## src/rtl/arith_unit_pkg.sv

```systemverilog
// Shared constants and helpers for the arithmetic-device datapath.
// Bit 0 is the MSB/sign bit. Bit WIDTH-1 is the LSB.
package arith_unit_pkg;

  localparam int AU_WIDTH = 31;
  localparam int SIGN_BIT = 0;

  // True when two or more writer requests are asserted together.
  function automatic logic multi_hot(input logic [7:0] v);
    return (v & (v - 8'd1)) != 8'd0;
  endfunction

endpackage

```

## src/rtl/arith_unit_adder.sv

```systemverilog
// WIDTH-bit adder for the A+B path.
// When END_AROUND_CARRY_EN is defined, the carry is fed back into the LSB.
module arith_adder #(
  parameter int WIDTH = 31
) (
  input  logic [0:WIDTH-1] i_a,
  input  logic [0:WIDTH-1] i_b,
  output logic [0:WIDTH-1] o_sum,
  output logic             o_cy
);

  logic [0:WIDTH-1] w_raw;

  assign {o_cy, w_raw} = {1'b0, i_a} + {1'b0, i_b};

`ifdef END_AROUND_CARRY_EN
  // Ones'-complement sum. The reported carry stays the raw carry of A+B.
  assign o_sum = w_raw + {{(WIDTH-1){1'b0}}, o_cy};
`else
  assign o_sum = w_raw;
`endif

endmodule

```

## src/rtl/arith_unit.sv

```systemverilog
// Arithmetic device datapath: registers A/B/C driven by one-cycle command pulses.
// The optional END_AROUND_CARRY_EN macro is handled inside arith_adder.
module arith_unit
  import arith_unit_pkg::*;
#(
  parameter int WIDTH = AU_WIDTH
) (
  input  logic             clk,
  input  logic             resetn,
  input  logic             do_clear_a_to_au,
  input  logic             do_clear_b_to_au,
  input  logic             do_clear_c_to_au,
  input  logic             do_not_a_to_au,
  input  logic             do_not_b_to_au,
  input  logic             do_sum_to_au,
  input  logic             do_and_to_au,
  input  logic             do_set_c_30_to_au,
  input  logic             do_left_shift_b_to_au,
  input  logic             do_left_shift_c_to_au,
  input  logic             do_left_shift_c29_to_au,
  input  logic             do_right_shift_bc_to_au,
  input  logic             do_move_c_to_a_to_au,
  input  logic             do_move_c_to_b_to_au,
  input  logic             do_move_b_to_c_to_au,
  input  logic             load_a_from_mem,
  input  logic [0:WIDTH-1] mem_data_from_mem,
  input  logic             io_bit_from_io,
  output logic             carry_out_from_au,
  output logic             reg_c_30_from_au,
  output logic             reg_b_0_from_au,
  output logic [0:WIDTH-1] reg_c_to_mem,
  output logic             cmd_conflict_err
);

  localparam int LSB = WIDTH - 1;

  logic [0:WIDTH-1] r_a, r_b, r_c;
  logic             r_err;
  logic [0:WIDTH-1] w_a_nxt, w_b_nxt, w_c_nxt, w_sum;
  logic             w_cy, w_conflict;
  logic [7:0]       w_a_hits, w_b_hits, w_c_hits;

  arith_adder #(.WIDTH(WIDTH)) u_adder (
    .i_a   (r_a),
    .i_b   (r_b),
    .o_sum (w_sum),
    .o_cy  (w_cy)
  );

  // Priority muxes. Every source reads the pre-clock register values.
  always_comb begin
    w_a_nxt = r_a;
    if (do_clear_a_to_au)          w_a_nxt = '0;
    else if (load_a_from_mem)      w_a_nxt = mem_data_from_mem;
    else if (do_move_c_to_a_to_au) w_a_nxt = r_c;
    else if (do_not_a_to_au)       w_a_nxt = ~r_a;
  end

  always_comb begin
    w_b_nxt = r_b;
    if (do_clear_b_to_au)             w_b_nxt = '0;
    else if (do_move_c_to_b_to_au)    w_b_nxt = r_c;
    else if (do_not_b_to_au)          w_b_nxt = ~r_b;
    else if (do_sum_to_au)            w_b_nxt = w_sum;
    else if (do_left_shift_b_to_au)   w_b_nxt = {r_b[1:LSB], 1'b0};
    else if (do_right_shift_bc_to_au) w_b_nxt = {1'b0, r_b[0:LSB-1]};
  end

  always_comb begin
    w_c_nxt = r_c;
    if (do_clear_c_to_au)               w_c_nxt = '0;
    else if (do_move_b_to_c_to_au)      w_c_nxt = r_b;
    else if (do_and_to_au)              w_c_nxt = r_a & r_b;
    else if (do_left_shift_c29_to_au) begin
      // Divide step: the upper bits shift while the LSB is held,
      // unless set_c_30 forces the quotient bit.
      w_c_nxt[0:LSB-1] = r_c[1:LSB];
      if (do_set_c_30_to_au) w_c_nxt[LSB] = 1'b1;
    end
    else if (do_left_shift_c_to_au)   w_c_nxt = {r_c[1:LSB], io_bit_from_io};
    else if (do_right_shift_bc_to_au) w_c_nxt = {r_b[LSB], r_c[0:LSB-1]};
    else if (do_set_c_30_to_au)       w_c_nxt[LSB] = 1'b1;
  end

  // The set_c_30 and left_shift_c requests are exempt alongside left_shift_c29.
  assign w_a_hits = {4'b0, do_clear_a_to_au, load_a_from_mem, do_move_c_to_a_to_au,
                     do_not_a_to_au};
  assign w_b_hits = {2'b0, do_clear_b_to_au, do_move_c_to_b_to_au, do_not_b_to_au,
                     do_sum_to_au, do_left_shift_b_to_au, do_right_shift_bc_to_au};
  assign w_c_hits = {1'b0, do_clear_c_to_au, do_move_b_to_c_to_au, do_and_to_au,
                     do_left_shift_c29_to_au,
                     do_left_shift_c_to_au & ~do_left_shift_c29_to_au,
                     do_right_shift_bc_to_au,
                     do_set_c_30_to_au & ~do_left_shift_c29_to_au};
  assign w_conflict = multi_hot(w_a_hits) | multi_hot(w_b_hits) | multi_hot(w_c_hits);

  always_ff @(posedge clk or negedge resetn) begin
    if (!resetn) begin
      r_a   <= '0;
      r_b   <= '0;
      r_c   <= '0;
      r_err <= 1'b0;
    end else begin
      r_a <= w_a_nxt;
      r_b <= w_b_nxt;
      r_c <= w_c_nxt;
      if (w_conflict) r_err <= 1'b1;
    end
  end

  assign carry_out_from_au = w_cy;
  assign reg_c_30_from_au  = r_c[LSB];
  assign reg_b_0_from_au   = r_b[SIGN_BIT];
  assign reg_c_to_mem      = r_c;
  assign cmd_conflict_err  = r_err;

endmodule

```

## config.mk

```make
export PLATFORM = asap7
export DESIGN_NAME = arith_unit
export DESIGN_NICKNAME = d
export VERILOG_FILES = /design/src/rtl/arith_unit_pkg.sv /design/src/rtl/arith_unit_adder.sv /design/src/rtl/arith_unit.sv
export SDC_FILE = /design/constraint.sdc
export NUM_CORES = 1
export LEC_CHECK = 0
export CAP_MARGIN = 20
export CELL_PAD_IN_SITES_DETAIL_PLACEMENT = 0
export CELL_PAD_IN_SITES_GLOBAL_PLACEMENT = 1
export CORE_ASPECT_RATIO = 1.75
export CORE_UTILIZATION = 46
export CORNER = WC
export DETAILED_ROUTE_END_ITERATION = 7
export DONT_BUFFER_PORTS = 1
export GPL_TIMING_DRIVEN = 0
export PLACE_DENSITY_LB_ADDON = 0.12
export SETUP_SLACK_MARGIN = 30.0
export SLEW_MARGIN = 25
export SYNTH_ARGS = -nofsm -noshare
export SYNTH_HDL_FRONTEND = slang
export SYNTH_HIERARCHICAL = 1
export SYNTH_MINIMUM_KEEP_SIZE = 0
export SYNTH_SLANG_ARGS = --single-unit
```

## constraint.sdc

```tcl
# times in ps, capacitances in fF
create_clock -name clk -period 620 [get_ports clk]
set_input_delay 31 -clock clk [delete_from_list [all_inputs] [get_ports clk]]
set_output_delay 31 -clock clk [all_outputs]
set_load 0.5 [all_outputs]
```

## asap7_excerpts/config.mk

```make
# From asap7/config.mk (excerpt)
# A value set with ?= is a default, which the design's own settings replace.
export DONT_USE_CELLS          = *x1p*_ASAP7* *xp*_ASAP7*
export DONT_USE_CELLS          += SDF* ICG*
export PLACE_DENSITY ?= 0.60
export MIN_ROUTING_LAYER       ?= M2
export MIN_CLK_ROUTING_LAYER   ?= M4
export MAX_ROUTING_LAYER       ?= M7
```

## asap7_excerpts/tech.lef

```lef
# From asap7/lef/asap7_tech_1x_201209.lef (excerpt)
LAYER M2
  TYPE ROUTING ;
  DIRECTION HORIZONTAL ;
  WIDTH 0.018 ;
  PITCH 0.045 0.036 ;
END M2
LAYER M3
  TYPE ROUTING ;
  DIRECTION VERTICAL ;
  PITCH 0.036 ;
  WIDTH 0.018 ;
END M3
LAYER M4
  TYPE ROUTING ;
  DIRECTION HORIZONTAL ;
  PITCH 0.048 ;
  WIDTH 0.024 ;
END M4
LAYER M5
  TYPE ROUTING ;
  DIRECTION VERTICAL ;
  PITCH 0.048 ;
  WIDTH 0.024 ;
END M5
LAYER M6
  TYPE ROUTING ;
  DIRECTION HORIZONTAL ;
  PITCH 0.064 ;
  WIDTH 0.032 ;
END M6
LAYER M7
  TYPE ROUTING ;
  DIRECTION VERTICAL ;
  PITCH 0.064 ;
  WIDTH 0.032 ;
  TYPE ROUTING ;
  DIRECTION VERTICAL ;
END M7
# From asap7/lef/asap7sc7p5t_28_R_1x_220121a.lef (excerpt)
SITE asap7sc7p5t
  CLASS CORE ;
  SIZE 0.054 BY 0.270 ;
END asap7sc7p5t
```

## asap7_excerpts/setRC.tcl

```tcl
# From asap7/setRC.tcl (excerpt)
# Resistance in kohm and capacitance in fF, per um of wire. Final timing uses extracted values instead.
set_layer_rc -layer M2 -resistance 4.62311E-02 -capacitance 1.84542E-01
set_layer_rc -layer M3 -resistance 3.63251E-02 -capacitance 1.53955E-01
set_layer_rc -layer M4 -resistance 2.03083E-02 -capacitance 1.89434E-01
set_layer_rc -layer M5 -resistance 1.93005E-02 -capacitance 1.71593E-01
set_layer_rc -layer M6 -resistance 1.18619E-02 -capacitance 1.76146E-01
set_layer_rc -layer M7 -resistance 1.25311E-02 -capacitance 1.47030E-01
set_wire_rc -signal -resistance 3.23151E-02 -capacitance 1.73323E-01
set_wire_rc -clock -resistance 5.13971E-02 -capacitance 1.44549E-01
```

## asap7_excerpts/cells.lib

```liberty
/* Parts of the Liberty data used for synthesis and timing (excerpt, values as in the source). It
   holds, for a selection of cell families, the type with the most total area after synthesis of the
   first run. It also covers part of the worst setup path after synthesis of the first run. Delay
   tables are given for some arcs of that path, cut to the rows and columns near its slews and
   loads. Where several tables fit an arc's edges, the slowest sets its delay; tables that set no
   delay on this path are left out. Units and nominal conditions, the same in each file, are given
   once. Everything else is left out. */
/* asap7/lib/NLDM/asap7sc7p5t_AO_RVT_SS_nldm_211120.lib.gz */
library (asap7sc7p5t_AO_RVT_SS_nldm_211120) {
  delay_model : table_lookup;
  capacitive_load_unit (1,ff);
  leakage_power_unit : "1pW";
  time_unit : "1ps";
  voltage_unit : "1V";
  input_threshold_pct_fall : 50;
  input_threshold_pct_rise : 50;
  nom_temperature : 100;
  nom_voltage : 0.63;
  output_threshold_pct_fall : 50;
  output_threshold_pct_rise : 50;
  slew_lower_threshold_pct_fall : 10;
  slew_lower_threshold_pct_rise : 10;
  slew_upper_threshold_pct_fall : 90;
  slew_upper_threshold_pct_rise : 90;
  operating_conditions (PVT_0P63V_100C) {
    process : 1;
    temperature : 100;
    voltage : 0.63;
  }
  lu_table_template (delay_template_7x7_x1) {
    variable_1 : input_net_transition;
    variable_2 : total_output_net_capacitance;
  }
  cell (AO32x1_ASAP7_75t_R) {
    area : 0.11664;
    pin (Y) {
      direction : output;
      function : "(A1 * A2 * A3) + (B1 * B2)";
      max_capacitance : 46.08;
      timing () {
        related_pin : "A2";
        timing_sense : positive_unate;
        timing_type : combinational;
        when : "(A1 * A3 * B1 * !B2)";
        cell_fall (delay_template_7x7_x1) {
          index_1 ("10, 20");
          index_2 ("0.72, 1.44, 2.88");
          values ( \
            "43.2386, 48.4851, 57.1221", \
            "45.7238, 50.9727, 59.6455" \
          );
        }
      }
    }
    pin (A1) {
      direction : input;
      capacitance : 0.466978;
      rise_capacitance : 0.464106;
      fall_capacitance : 0.466978;
    }
    pin (A2) {
      direction : input;
      capacitance : 0.382854;
      rise_capacitance : 0.382854;
      fall_capacitance : 0.380172;
    }
    pin (A3) {
      direction : input;
      capacitance : 0.431154;
      rise_capacitance : 0.431154;
      fall_capacitance : 0.427334;
    }
    pin (B1) {
      direction : input;
      capacitance : 0.415392;
      rise_capacitance : 0.415392;
      fall_capacitance : 0.415157;
    }
    pin (B2) {
      direction : input;
      capacitance : 0.373094;
      rise_capacitance : 0.373094;
      fall_capacitance : 0.368904;
    }
  }
}
/* asap7/lib/NLDM/asap7sc7p5t_OA_RVT_SS_nldm_211120.lib.gz */
library (asap7sc7p5t_OA_RVT_SS_nldm_211120) {
  lu_table_template (delay_template_7x7_x1) {
    variable_1 : input_net_transition;
    variable_2 : total_output_net_capacitance;
  }
  cell (OA211x2_ASAP7_75t_R) {
    area : 0.11664;
    leakage_power () {
      value : 2244.72;
    }
    pin (Y) {
      direction : output;
      function : "(A1 * B * C) + (A2 * B * C)";
      max_capacitance : 92.16;
      timing () {
        related_pin : "A1";
        timing_sense : positive_unate;
        timing_type : combinational;
        cell_fall (delay_template_7x7_x1) {
          index_1 ("5, 10, 20, 40");
          index_2 ("1.44, 2.88");
          values ( \
            "48.7493, 54.8439", \
            "49.9649, 56.0692", \
            "52.2261, 58.3237", \
            "56.8861, 62.9885" \
          );
        }
      }
    }
    pin (A1) {
      direction : input;
      capacitance : 0.452518;
      rise_capacitance : 0.450054;
      fall_capacitance : 0.452518;
    }
    pin (A2) {
      direction : input;
      capacitance : 0.481403;
      rise_capacitance : 0.481403;
      fall_capacitance : 0.480953;
    }
    pin (B) {
      direction : input;
      capacitance : 0.364942;
      rise_capacitance : 0.364942;
      fall_capacitance : 0.359935;
    }
    pin (C) {
      direction : input;
      capacitance : 0.375156;
      rise_capacitance : 0.375156;
      fall_capacitance : 0.368269;
    }
  }
}
/* asap7/lib/NLDM/asap7sc7p5t_SEQ_RVT_SS_nldm_220123.lib */
library (asap7sc7p5t_SEQ_RVT_SS_nldm_220123) {
  cell (DFFASRHQNx1_ASAP7_75t_R) {
    area : 0.37908;
    leakage_power () {
      value : 4004.39;
    }
    pin (QN) {
      direction : output;
      function : "IQN";
      max_capacitance : 46.08;
    }
    pin (CLK) {
      direction : input;
      capacitance : 0.433982;
      rise_capacitance : 0.433982;
      fall_capacitance : 0.433396;
    }
    pin (D) {
      direction : input;
      capacitance : 0.527811;
      rise_capacitance : 0.527811;
      fall_capacitance : 0.521693;
    }
    pin (RESETN) {
      direction : input;
      capacitance : 0.704025;
      rise_capacitance : 0.704025;
      fall_capacitance : 0.701066;
    }
    pin (SETN) {
      direction : input;
      capacitance : 1.02641;
      rise_capacitance : 1.02641;
      fall_capacitance : 1.0259;
    }
    ff (IQN,IQNN) {
      clear : "!SETN";
      clocked_on : "CLK";
      next_state : "!D";
      preset : "!RESETN";
    }
  }
}
/* asap7/lib/NLDM/asap7sc7p5t_SIMPLE_RVT_SS_nldm_211120.lib.gz */
library (asap7sc7p5t_SIMPLE_RVT_SS_nldm_211120) {
  lu_table_template (delay_template_7x7_x1) {
    variable_1 : input_net_transition;
    variable_2 : total_output_net_capacitance;
  }
  cell (AND2x2_ASAP7_75t_R) {
    area : 0.08748;
    leakage_power () {
      value : 2258.46;
    }
    pin (Y) {
      direction : output;
      function : "(A * B)";
      max_capacitance : 92.16;
      timing () {
        related_pin : "B";
        timing_sense : positive_unate;
        timing_type : combinational;
        cell_fall (delay_template_7x7_x1) {
          index_1 ("20, 40, 80");
          index_2 ("1.44, 2.88, 5.76");
          values ( \
            "33.7086, 38.4094, 46.3877", \
            "40.9098, 45.5245, 53.4123", \
            "52.0512, 57.0897, 65.2995" \
          );
        }
      }
    }
    pin (A) {
      direction : input;
      capacitance : 0.447496;
      rise_capacitance : 0.447496;
      fall_capacitance : 0.437154;
    }
    pin (B) {
      direction : input;
      capacitance : 0.490388;
      rise_capacitance : 0.489888;
      fall_capacitance : 0.490388;
    }
  }
  cell (MAJx2_ASAP7_75t_R) {
    area : 0.13122;
    pin (Y) {
      direction : output;
      function : "(A * B) + (A * C) + (B * C)";
      max_capacitance : 92.16;
      timing () {
        related_pin : "C";
        timing_sense : positive_unate;
        timing_type : combinational;
        when : "(!A * B)";
        cell_fall (delay_template_7x7_x1) {
          index_1 ("20, 40, 80");
          index_2 ("1.44, 2.88");
          values ( \
            "45.5792, 51.0205", \
            "50.9122, 56.3438", \
            "59.708, 65.3224" \
          );
        }
      }
    }
    pin (A) {
      direction : input;
      capacitance : 0.55588;
      rise_capacitance : 0.555594;
      fall_capacitance : 0.55588;
    }
    pin (B) {
      direction : input;
      capacitance : 1.04623;
      rise_capacitance : 1.03783;
      fall_capacitance : 1.04623;
    }
    pin (C) {
      direction : input;
      capacitance : 0.882621;
      rise_capacitance : 0.882621;
      fall_capacitance : 0.880914;
    }
  }
  cell (OR4x1_ASAP7_75t_R) {
    area : 0.10206;
    pin (Y) {
      direction : output;
      function : "(A) + (B) + (C) + (D)";
      max_capacitance : 46.08;
      timing () {
        related_pin : "B";
        timing_sense : positive_unate;
        timing_type : combinational;
        cell_fall (delay_template_7x7_x1) {
          index_1 ("10, 20, 40");
          index_2 ("0.72, 1.44");
          values ( \
            "54.46, 60.7786", \
            "56.2461, 62.5703", \
            "60.2463, 66.5584" \
          );
        }
      }
    }
    pin (A) {
      direction : input;
      capacitance : 0.553988;
      rise_capacitance : 0.553988;
      fall_capacitance : 0.55117;
    }
    pin (B) {
      direction : input;
      capacitance : 0.50988;
      rise_capacitance : 0.503481;
      fall_capacitance : 0.50988;
    }
    pin (C) {
      direction : input;
      capacitance : 0.505853;
      rise_capacitance : 0.497947;
      fall_capacitance : 0.505853;
    }
    pin (D) {
      direction : input;
      capacitance : 0.524946;
      rise_capacitance : 0.515291;
      fall_capacitance : 0.524946;
    }
  }
  cell (XOR2x2_ASAP7_75t_R) {
    area : 0.16038;
    pin (Y) {
      direction : output;
      function : "(A * !B) + (!A * B)";
      max_capacitance : 92.16;
      timing () {
        related_pin : "B";
        timing_sense : positive_unate;
        timing_type : combinational;
        when : "!A";
        cell_fall (delay_template_7x7_x1) {
          index_1 ("10, 20");
          index_2 ("1.44, 2.88");
          values ( \
            "41.4099, 46.9765", \
            "43.7918, 49.3594" \
          );
        }
      }
    }
    pin (A) {
      direction : input;
      capacitance : 0.847255;
      rise_capacitance : 0.783507;
      fall_capacitance : 0.847255;
    }
    pin (B) {
      direction : input;
      capacitance : 0.901156;
      rise_capacitance : 0.901156;
      fall_capacitance : 0.893152;
    }
  }
}
```

# The excerpt's cells in the synthesized netlist of the first run
# lib_cell count area_um2
set synth_cells_by_type {}
lappend synth_cells_by_type {DFFASRHQNx1 94 35.634}
lappend synth_cells_by_type {OA211x2 116 13.530}
lappend synth_cells_by_type {AND2x2 111 9.710}
lappend synth_cells_by_type {XOR2x2 47 7.538}
lappend synth_cells_by_type {AO32x1 44 5.132}
lappend synth_cells_by_type {MAJx2 29 3.805}
lappend synth_cells_by_type {OR4x1 33 3.368}
lappend synth_cells_by_type {{types not in the excerpt (37)} 637 57.504}
lappend synth_cells_by_type {total 1111 136.221}

# Slew, load and delay along the worst setup path after synthesis of the first run
# No wires, ideal clock.
dict set report synth_launch {
  path_type {register to register}
  launch_clk_at_ps 0.0
}
# lib_cell pins edges input_transition_ps load_cap_fF arc_delay_ps
set synth_path_arcs {}
lappend synth_path_arcs {DFFASRHQNx1 {CLK to QN} {rise to rise} 0.0 1.50 82.3}
lappend synth_path_arcs {INVx1 {A to Y} {rise to fall} 42.5 3.64 36.4}
lappend synth_path_arcs {AND2x2 {B to Y} {fall to fall} 43.7 1.40 41.8}
lappend synth_path_arcs {FAx1 {CI to CON} {fall to rise} 15.6 1.48 40.9}
lappend synth_path_arcs {INVx1 {A to Y} {rise to fall} 77.7 0.88 25.6}
lappend synth_path_arcs {MAJx2 {C to Y} {fall to fall} 27.2 1.42 47.4}
lappend synth_path_arcs {OA21x2 {A2 to Y} {fall to fall} 19.7 1.38 39.9}
lappend synth_path_arcs {OA211x2 {A1 to Y} {fall to fall} 17.6 1.91 53.6}
lappend synth_path_arcs {OA211x2 {A1 to Y} {fall to fall} 26.9 2.00 56.2}
lappend synth_path_arcs {OA21x2 {A1 to Y} {fall to fall} 27.4 0.89 39.6}
lappend synth_path_arcs {XOR2x2 {B to Y} {fall to fall} 15.2 0.50 39.0}
lappend synth_path_arcs {AND3x1 {C to Y} {fall to fall} 14.1 0.51 24.2}
lappend synth_path_arcs {OR4x1 {B to Y} {fall to fall} 11.1 0.38 51.7}
lappend synth_path_arcs {AO32x1 {A2 to Y} {fall to fall} 18.8 0.51 43.9}
lappend synth_path_arcs {BUFx2 {A to Y} {fall to fall} 16.8 0.52 28.8}
dict set report synth_path_end {
  arrival_ps 651.4
  t_required_ps 608.8
  setup_slack_ps -42.6
}

==> metrics.md, run 1 <==
| Metric | Value |
|---|---|
| Status | finished with violations |
| Violated checks | setup timing |
| Crit-path max FO | 3 |
| Pin count of the biggest net entering global routing | 95 |
| Area leader, netlist | DFFASRHQNx1 |
| Synth Flop Type | DFFASRHQNx1 |
| Number of port buffers | 0 |
| Pwr Density | 2570 nW/um^2 |
| Syn Std Cell Area | 136 sq um |
| Layout cell share with drive strength beyond 1 | 47.4% |
| Residual DRC count | 0 |
| Worst Max-Slew Pin Slew | 115 ps |
| Period Utilization, post-route | 108% |
| Synth Instances | 1111 |
| Placed cells | 1372 |
| Reg-to-reg endpoint | r_b[3] |
| Starting DRC count in detailed routing | 264 |
| Final number of hold-violating endpoints | 0 |
| Slew HR | 63.9% |
| Non-filler cells, final | 1463 |
| Register area share after synthesis | 26.2% |
| CTS tree | done |
| Clock Latency Late Sink | 85 ps |
| Final setup viols | 17 |
| IO Count | 85 |
| CP endpoint kind | flop |
| Nets | 1341 |
| Die Ht | 24.8 um |
| WL/cell | 2.89 um |
| Initial Util | 46.3% |
| Die Wd | 15.0 um |
| Crit path arrival time | 749 ps |
| Setup ws final | -47.0 ps |
| Core footprint | 294 sq um |
| M2 WL | 1440 um |
| Flop-to-flop setup slack | -47 ps |
| Max rail drop VDD | 1.21 mV |
| FF-to-FF path depth | 13 |
| Critical Path RT | 702 ps |
| Library cells used by synthesis | 44 |
| P_leak | 1720 nW |
| Synth-to-layout area growth | 14.0% |
| Die area | 372 sq um |
| Final Skew | 6.62 ps |
| Synth Area per Inst | 0.123 sq um |
| Hold Path Class | in -> reg |
| Gr usage total | 13.6% |
| Area fraction of the dominant cell type after synthesis | 26.2% |
| Worst Setup Start Kind | flop |
| Commonest non-fill, non-tap cells in the layout | BUFx2 (154), OA211x2 (116), AND2x2 (110) |
| Ranking of synthesized cells by area | DFFASRHQNx1 (26%), OA211x2 (9.9%), AND2x2 (7.1%) |
| Vias/cell | 7.91 |
| Drt pass-1 iters | 4 |
| DRT Wirelength | 4230 um |
| CP startpoint | r_a[30] |
| Yosys Warn Count | 33 |
| CTS root buf | BUFx8 |
| Slew Limit Fails | 0 |
| Fraction of registers with async set/reset | 100% |
| Max Cap Violations | 0 |
| CTS H-Tree Depth | 3 |
| M4 WL | 283 um |
| Commonest non-fill, non-tap cell in the layout | BUFx2 |
| Critical path destination | r_b[3] |
| Placement Setup Slack | -74.4 ps |
| Worst-path clk slew | 32 ps |
| Fmax | 1.50 GHz |
| RSZ-0062 raised after global routing | true |
| Crit path time final | 667 ps |
| Clk sink count | 94 |
| Vias | 11575 |
| Yosys reg bits | 94 |
| Worst-case clock buffer depth | 2 |
| Routed Antenna Nets | 0 |
| Final GP Congestion | 0.609 |
| Class of the most critical setup path | reg -> reg |
| Number of global-route vias before repair | 10451 |
| Rows | 84 |
| TritonCTS Buffers | 9 |
| # diodes | 0 |
| Global route overflow | 0 |
| Post-DP HPWL | 3170 um |
| Detail Route M3 WL | 2410 um |
| R2R Path Start | r_a[30] |
| First-pass GRT wire length | 6130 um |
worst min path at each step:
stage	start	end	slack, ps	cells after the start
floorplan	resetn	cmd_conflict_err	3	0
global placement	resetn	r_b[7]	8	0
detailed placement	resetn	r_b[7]	8	0
CTS	do_clear_b_to_au	cmd_conflict_err	0.7	2
global route	do_clear_b_to_au	cmd_conflict_err	0.2	2
finish	do_clear_b_to_au	cmd_conflict_err	4	2
cell usage after synthesis, types with 4 or more instances:
master / number
OA211x2: 116
AO22x1: 22
BUFx6f: 5
AO21x1: 56
MAJx2: 29
NOR2x1: 37
DFFASRHQNx1: 94
BUFx2: 108
OR4x1: 33
INVx1: 105
NAND2x1: 60
XOR2x2: 47
OR3x1: 19
XOR2x1: 4
OR2x2: 42
AND4x1: 7
AO32x1: 44
OAI21x1: 30
AND3x1: 43
BUFx3: 11
XNOR2x2: 8
OAI22x1: 30
OA21x2: 10
AND2x2: 111
AO221x1: 12
registers in the layout, summed over array words and instances (netlist names):
register,cells
cmd_conflict_err,1
r_a,31
r_b,31
reg_c_to_mem,31
critical path, stage by stage (launching register included):
cell and delay, ps:
DFFASRHQNx1 95, INVx2 20, BUFx2 34, AO222x2 69, AND5x2 41, AO211x2 40, AO221x1 59, AO221x1 63
AO21x2 46, XOR2x1 38, AND3x1 27, OR4x1 53, AO32x1 45, BUFx2 30
cells by family (layout without fill, tap and decap cells):
group | count (synthesis) | count (layout) | share of synthesized area, %
XOR/XNOR | 59 | 59 | 6.99
adder cells (fa/ha/maj) | 30 | 30 | 2.94
flip-flops | 94 | 94 | 26.2
other | 1 | 94 | 0.0321
buffers and inverters | 229 | 320 | 10.4
AND/OR/NAND/NOR | 359 | 359 | 23.7
AO/OA/AOI/OAI | 339 | 339 | 29.7
power by group:
part	switching (mW)	internal, mW	total, mW
registers	0.00943	0.106	0.115
clock network	0.0597	0.0481	0.108
logic	0.0866	0.0874	0.175
timing repair:
item,in CTS,in global routing
hold buffers,42,2
pin swaps,22,13
setup buffers,21,8
setup endpoints to repair,21,25
hold endpoints to repair,115,7
metrics by stage:
stage | TNS [ps] | util [%] | cell area (sq um) | hold slack, ps | power (mW)
after detailed placement | -724 | 49.5 | 146 | 7.63 | 0.277
final | -519 | 52.8 | 155 | 4.26 | 0.398
after CTS | -537 | 52.2 | 153 | 0.703 | 0.396
after floorplan | -154 | - | 141 | 2.75 | 0.255
after global placement | -690 | 49.5 | 146 | 7.57 | 0.276
after global routing | -766 | 52.8 | 155 | 0.176 | 0.412
final cells by class:
type	instances	area [sq um]
multi-input cells	787	86.7
clock inverters	6	1.01
fillers	1789	139
flip-flops and latches	94	35.6
inverters	105	4.84
repair buffers	75	6.52
well taps	168	4.90
clock buffers	10	1.75
plain buffers	124	9.78
tie cells	94	4.11
routing by layer:
metal	track usage [%]	vias to the layer above	part of all wire [%]
M3	32.5	652	57
M6	0	0	0
M4	2.68	70	6.7
M5	2.74	0	2.1
M7	0	-	0
M2	26.9	6674	34
M1	-	4179	-
Note: power is estimated with default switching activity, not from simulation.
==> run 2, diff against run 1 <==
- BUFFER_PORTS_ARGS: default -> -buffer_cell BUFx2_ASAP7_75t_R
- CORE_UTILIZATION: 46 -> 44
- DONT_BUFFER_PORTS: 1 -> default
==> run 2 against run 1 <==
Against the previous run: clock power is essentially flat; the run still ends with setup timing unresolved; largest cell class unchanged; highest routed layer unchanged; critical path depth grew 1; fmax grew 0.12%.
==> metrics.md, run 2 (same netlist as run 1, synthesis figures left out) <==
| Metric | Value |
|---|---|
| M2 WL | 1360 um (-5.4%) |
| Gr usage total | 13.1% (-0.49 points) |
| Period Utilization, post-route | 107% (-0.13 points) |
| Final GP Congestion | 0.616 (+1.1%) |
| Class of the most critical setup path | reg -> reg |
| CTS root buf | BUFx8 |
| Worst Setup Start Kind | flop |
| Fmax | 1.50 GHz (+0.12%) |
| First-pass GRT wire length | 6140 um (about the same) |
| Number of port buffers | 78 (+78) |
| Net Sw Power | 0.158 mW (+1.7%) |
| Starting DRC count in detailed routing | 358 (+36%) |
| Critical Path RT | 675 ps (-27 ps) |
| Worst-case clock buffer depth | 2 (unchanged) |
| Placed cell area | 152 sq um (+4.4%) |
| Die Ht | 25.3 um (+2.1%) |
| Worst Max-Slew Pin Slew | 205 ps (+89.1 ps) |
| Pwr Density | 2530 nW/um^2 (-1.3%) |
| # diodes | 0 (unchanged) |
| Number of global-route vias before repair | 10807 (+3.4%) |
| Initial Util | 44.9% (-1.5 points) |
| IO Count | 85 (unchanged) |
| Internal power | 0.246 mW (+2.0%) |
| Net Sw Frac | 39.0% (-0.091 points) |
| Layout cell share with drive strength beyond 1 | 50.9% (+3.5 points) |
| CTS tree | done |
| Residual DRC count | 0 (unchanged) |
| Violated checks | setup timing |
| CP endpoint kind | flop |
| Rows | 85 (+1.2%) |
| Hold Slack | 4.54 ps (+0.281 ps) |
| RSZ-0062 raised after global routing | true |
| Clock power share | 27.1% (about the same) |
| Final number of hold-violating endpoints | 0 (unchanged) |
| Drt pass-1 iters | 6 (+2) |
| Die area | 387 sq um (+4.0%) |
| Slew HR | 36.1% (-28 points) |
| DRT Wirelength | 4180 um (-1.1%) |
| Clock Latency Late Sink | 85 ps (about the same) |
| Hold Path Class | in -> reg |
| Global route overflow | 0 (unchanged) |
| Final Skew | 6.61 ps (-0.0110 ps) |
| Top sig layer | M5 |
| Comb pwr share | 44.5% (+0.5 points) |
| TritonCTS Buffers | 9 (unchanged) |
| FILL cells | 1797 (+0.45%) |
| Synth-to-layout area growth | 17.6% |
| Commonest non-fill, non-tap cells in the layout | BUFx2 (213), OA211x2 (116), AND2x2 (110) |
| Clk sink count | 94 (unchanged) |
| Routed Antenna Nets | 0 (unchanged) |
| Commonest non-fill, non-tap cell in the layout | BUFx2 |
| Max Cap Violations | 0 (unchanged) |
| Slew Limit Fails | 0 (unchanged) |
| Vias | 11883 (+2.7%) |
| Setup ws final | -46.2 ps (+0.806 ps) |
| Placement Setup Slack | -69.8 ps (+4.53 ps) |
| WL/cell | 2.73 um (-5.6%) |
| Final setup viols | 18 (+1) |
| Max rail drop VDD | 1.11 mV (-7.5%) |
| Detail Route M3 WL | 2380 um (-1.1%) |
| Crit path arrival time | 721 ps (-27 ps) |
| Vias/cell | 7.75 (-2.0%) |
| Final Instance Area | 160 sq um (+3.2%) |
| Nets | 1409 (+5.1%) |
| CTS H-Tree Depth | 3 (unchanged) |
| Final Power | 0.406 mW (+1.9%) |
| Crit path time final | 666 ps (-0.806 ps) |
| M4 WL | 307 um (+8.5%) |
| Post-DP HPWL | 3220 um (+1.7%) |
| WHS Path Cells | 3 (+1) |
| P_leak | 1840 nW (+6.5%) |
| Reg power frac | 28.4% (-0.5 points) |
| Crit-path max FO | 4 (+1) |
| FF-to-FF path depth | 14 (+1) |
| Pin count of the biggest net entering global routing | 39 (-59%) |
| Worst-path clk slew | 32 ps (about the same) |
| Status | finished with violations |
| Die Wd | 15.3 um (+1.9%) |
| Core footprint | 304 sq um (+3.3%) |
run 2: layer usage:
metal	up-vias	GRT usage, %
M1	4314	-
M2	6726	25.9
M3	750	31.1
M4	93	2.17
M5	0	3.33
M6	0	0
M7	-	0
run 2: stage by stage:
step	TNS, ps	utilization (%)	instances
after floorplan	-154	-	1204
after global placement	-676	49.8	1452
after detailed placement	-717	50.1	1454
after CTS	-335	52.5	1523
after global routing	-708	52.8	1533
final	-483	52.8	1533
run 2: final cells by class:
cell class / count / area (sq um) / area share [%]
Multi-Input combinational cell: 787 / 86.7 / 54.1
Sequential cell: 94 / 35.6 / 22.2
Clock buffer: 10 / 1.78 / 1.11
Timing Repair Buffer: 143 / 11.3 / 7.06
Inverter: 105 / 5.00 / 3.12
Tap cell: 170 / 4.96 / 3.09
Tie cell: 94 / 4.11 / 2.57
Buffer: 124 / 9.87 / 6.16
Clock inverter: 6 / 0.860 / 0.537
run 2: what timing repair did:
action                                 4_1_cts  5_1_grt
endpoints found under the hold margin       45        1
cloned                                       0        0
setup buffers                               32        9
gates resized for setup                     44        8
setup endpoints to repair                   21       24
pin swaps                                   25       33
hold buffers                                21        1
run 2: power by group through the flow:
stage	Clock, mW	Sequential, mW	Combinational (mW)
after floorplan	0	0.116	0.139
after global placement	0	0.118	0.169
after detailed placement	0	0.118	0.171
after CTS	0.111	0.115	0.178
after global routing	0.115	0.116	0.188
final	0.110	0.115	0.181
run 2: path summary, 6_finish.rpt:
path | startpoint | end | slack [ps]
worst max-delay path | r_a[30] | r_b[10] | -46
max in group asynchronous | resetn | r_a[16] | 506
min in group asynchronous | resetn | r_b[25] | 11
worst min register to register | reg_c_to_mem[0] | reg_c_to_mem[0] | 99
worst min-delay path | mem_data_from_mem[21] | r_a[21] | 5
worst max register to register | r_a[30] | r_b[10] | -46
run 2: critical path: stages (launching register included):
cell	delay, ps
DFFASRHQNx1	96
INVx2	25
AND2x4	35
FAx1	39
INVx1	22
MAJx2	44
OA21x2	44
OA211x2	58
OA211x2	59
AO21x1	39
XOR2x2	50
AND3x1	36
OR4x1	24
AO32x1	37
BUFx3	27
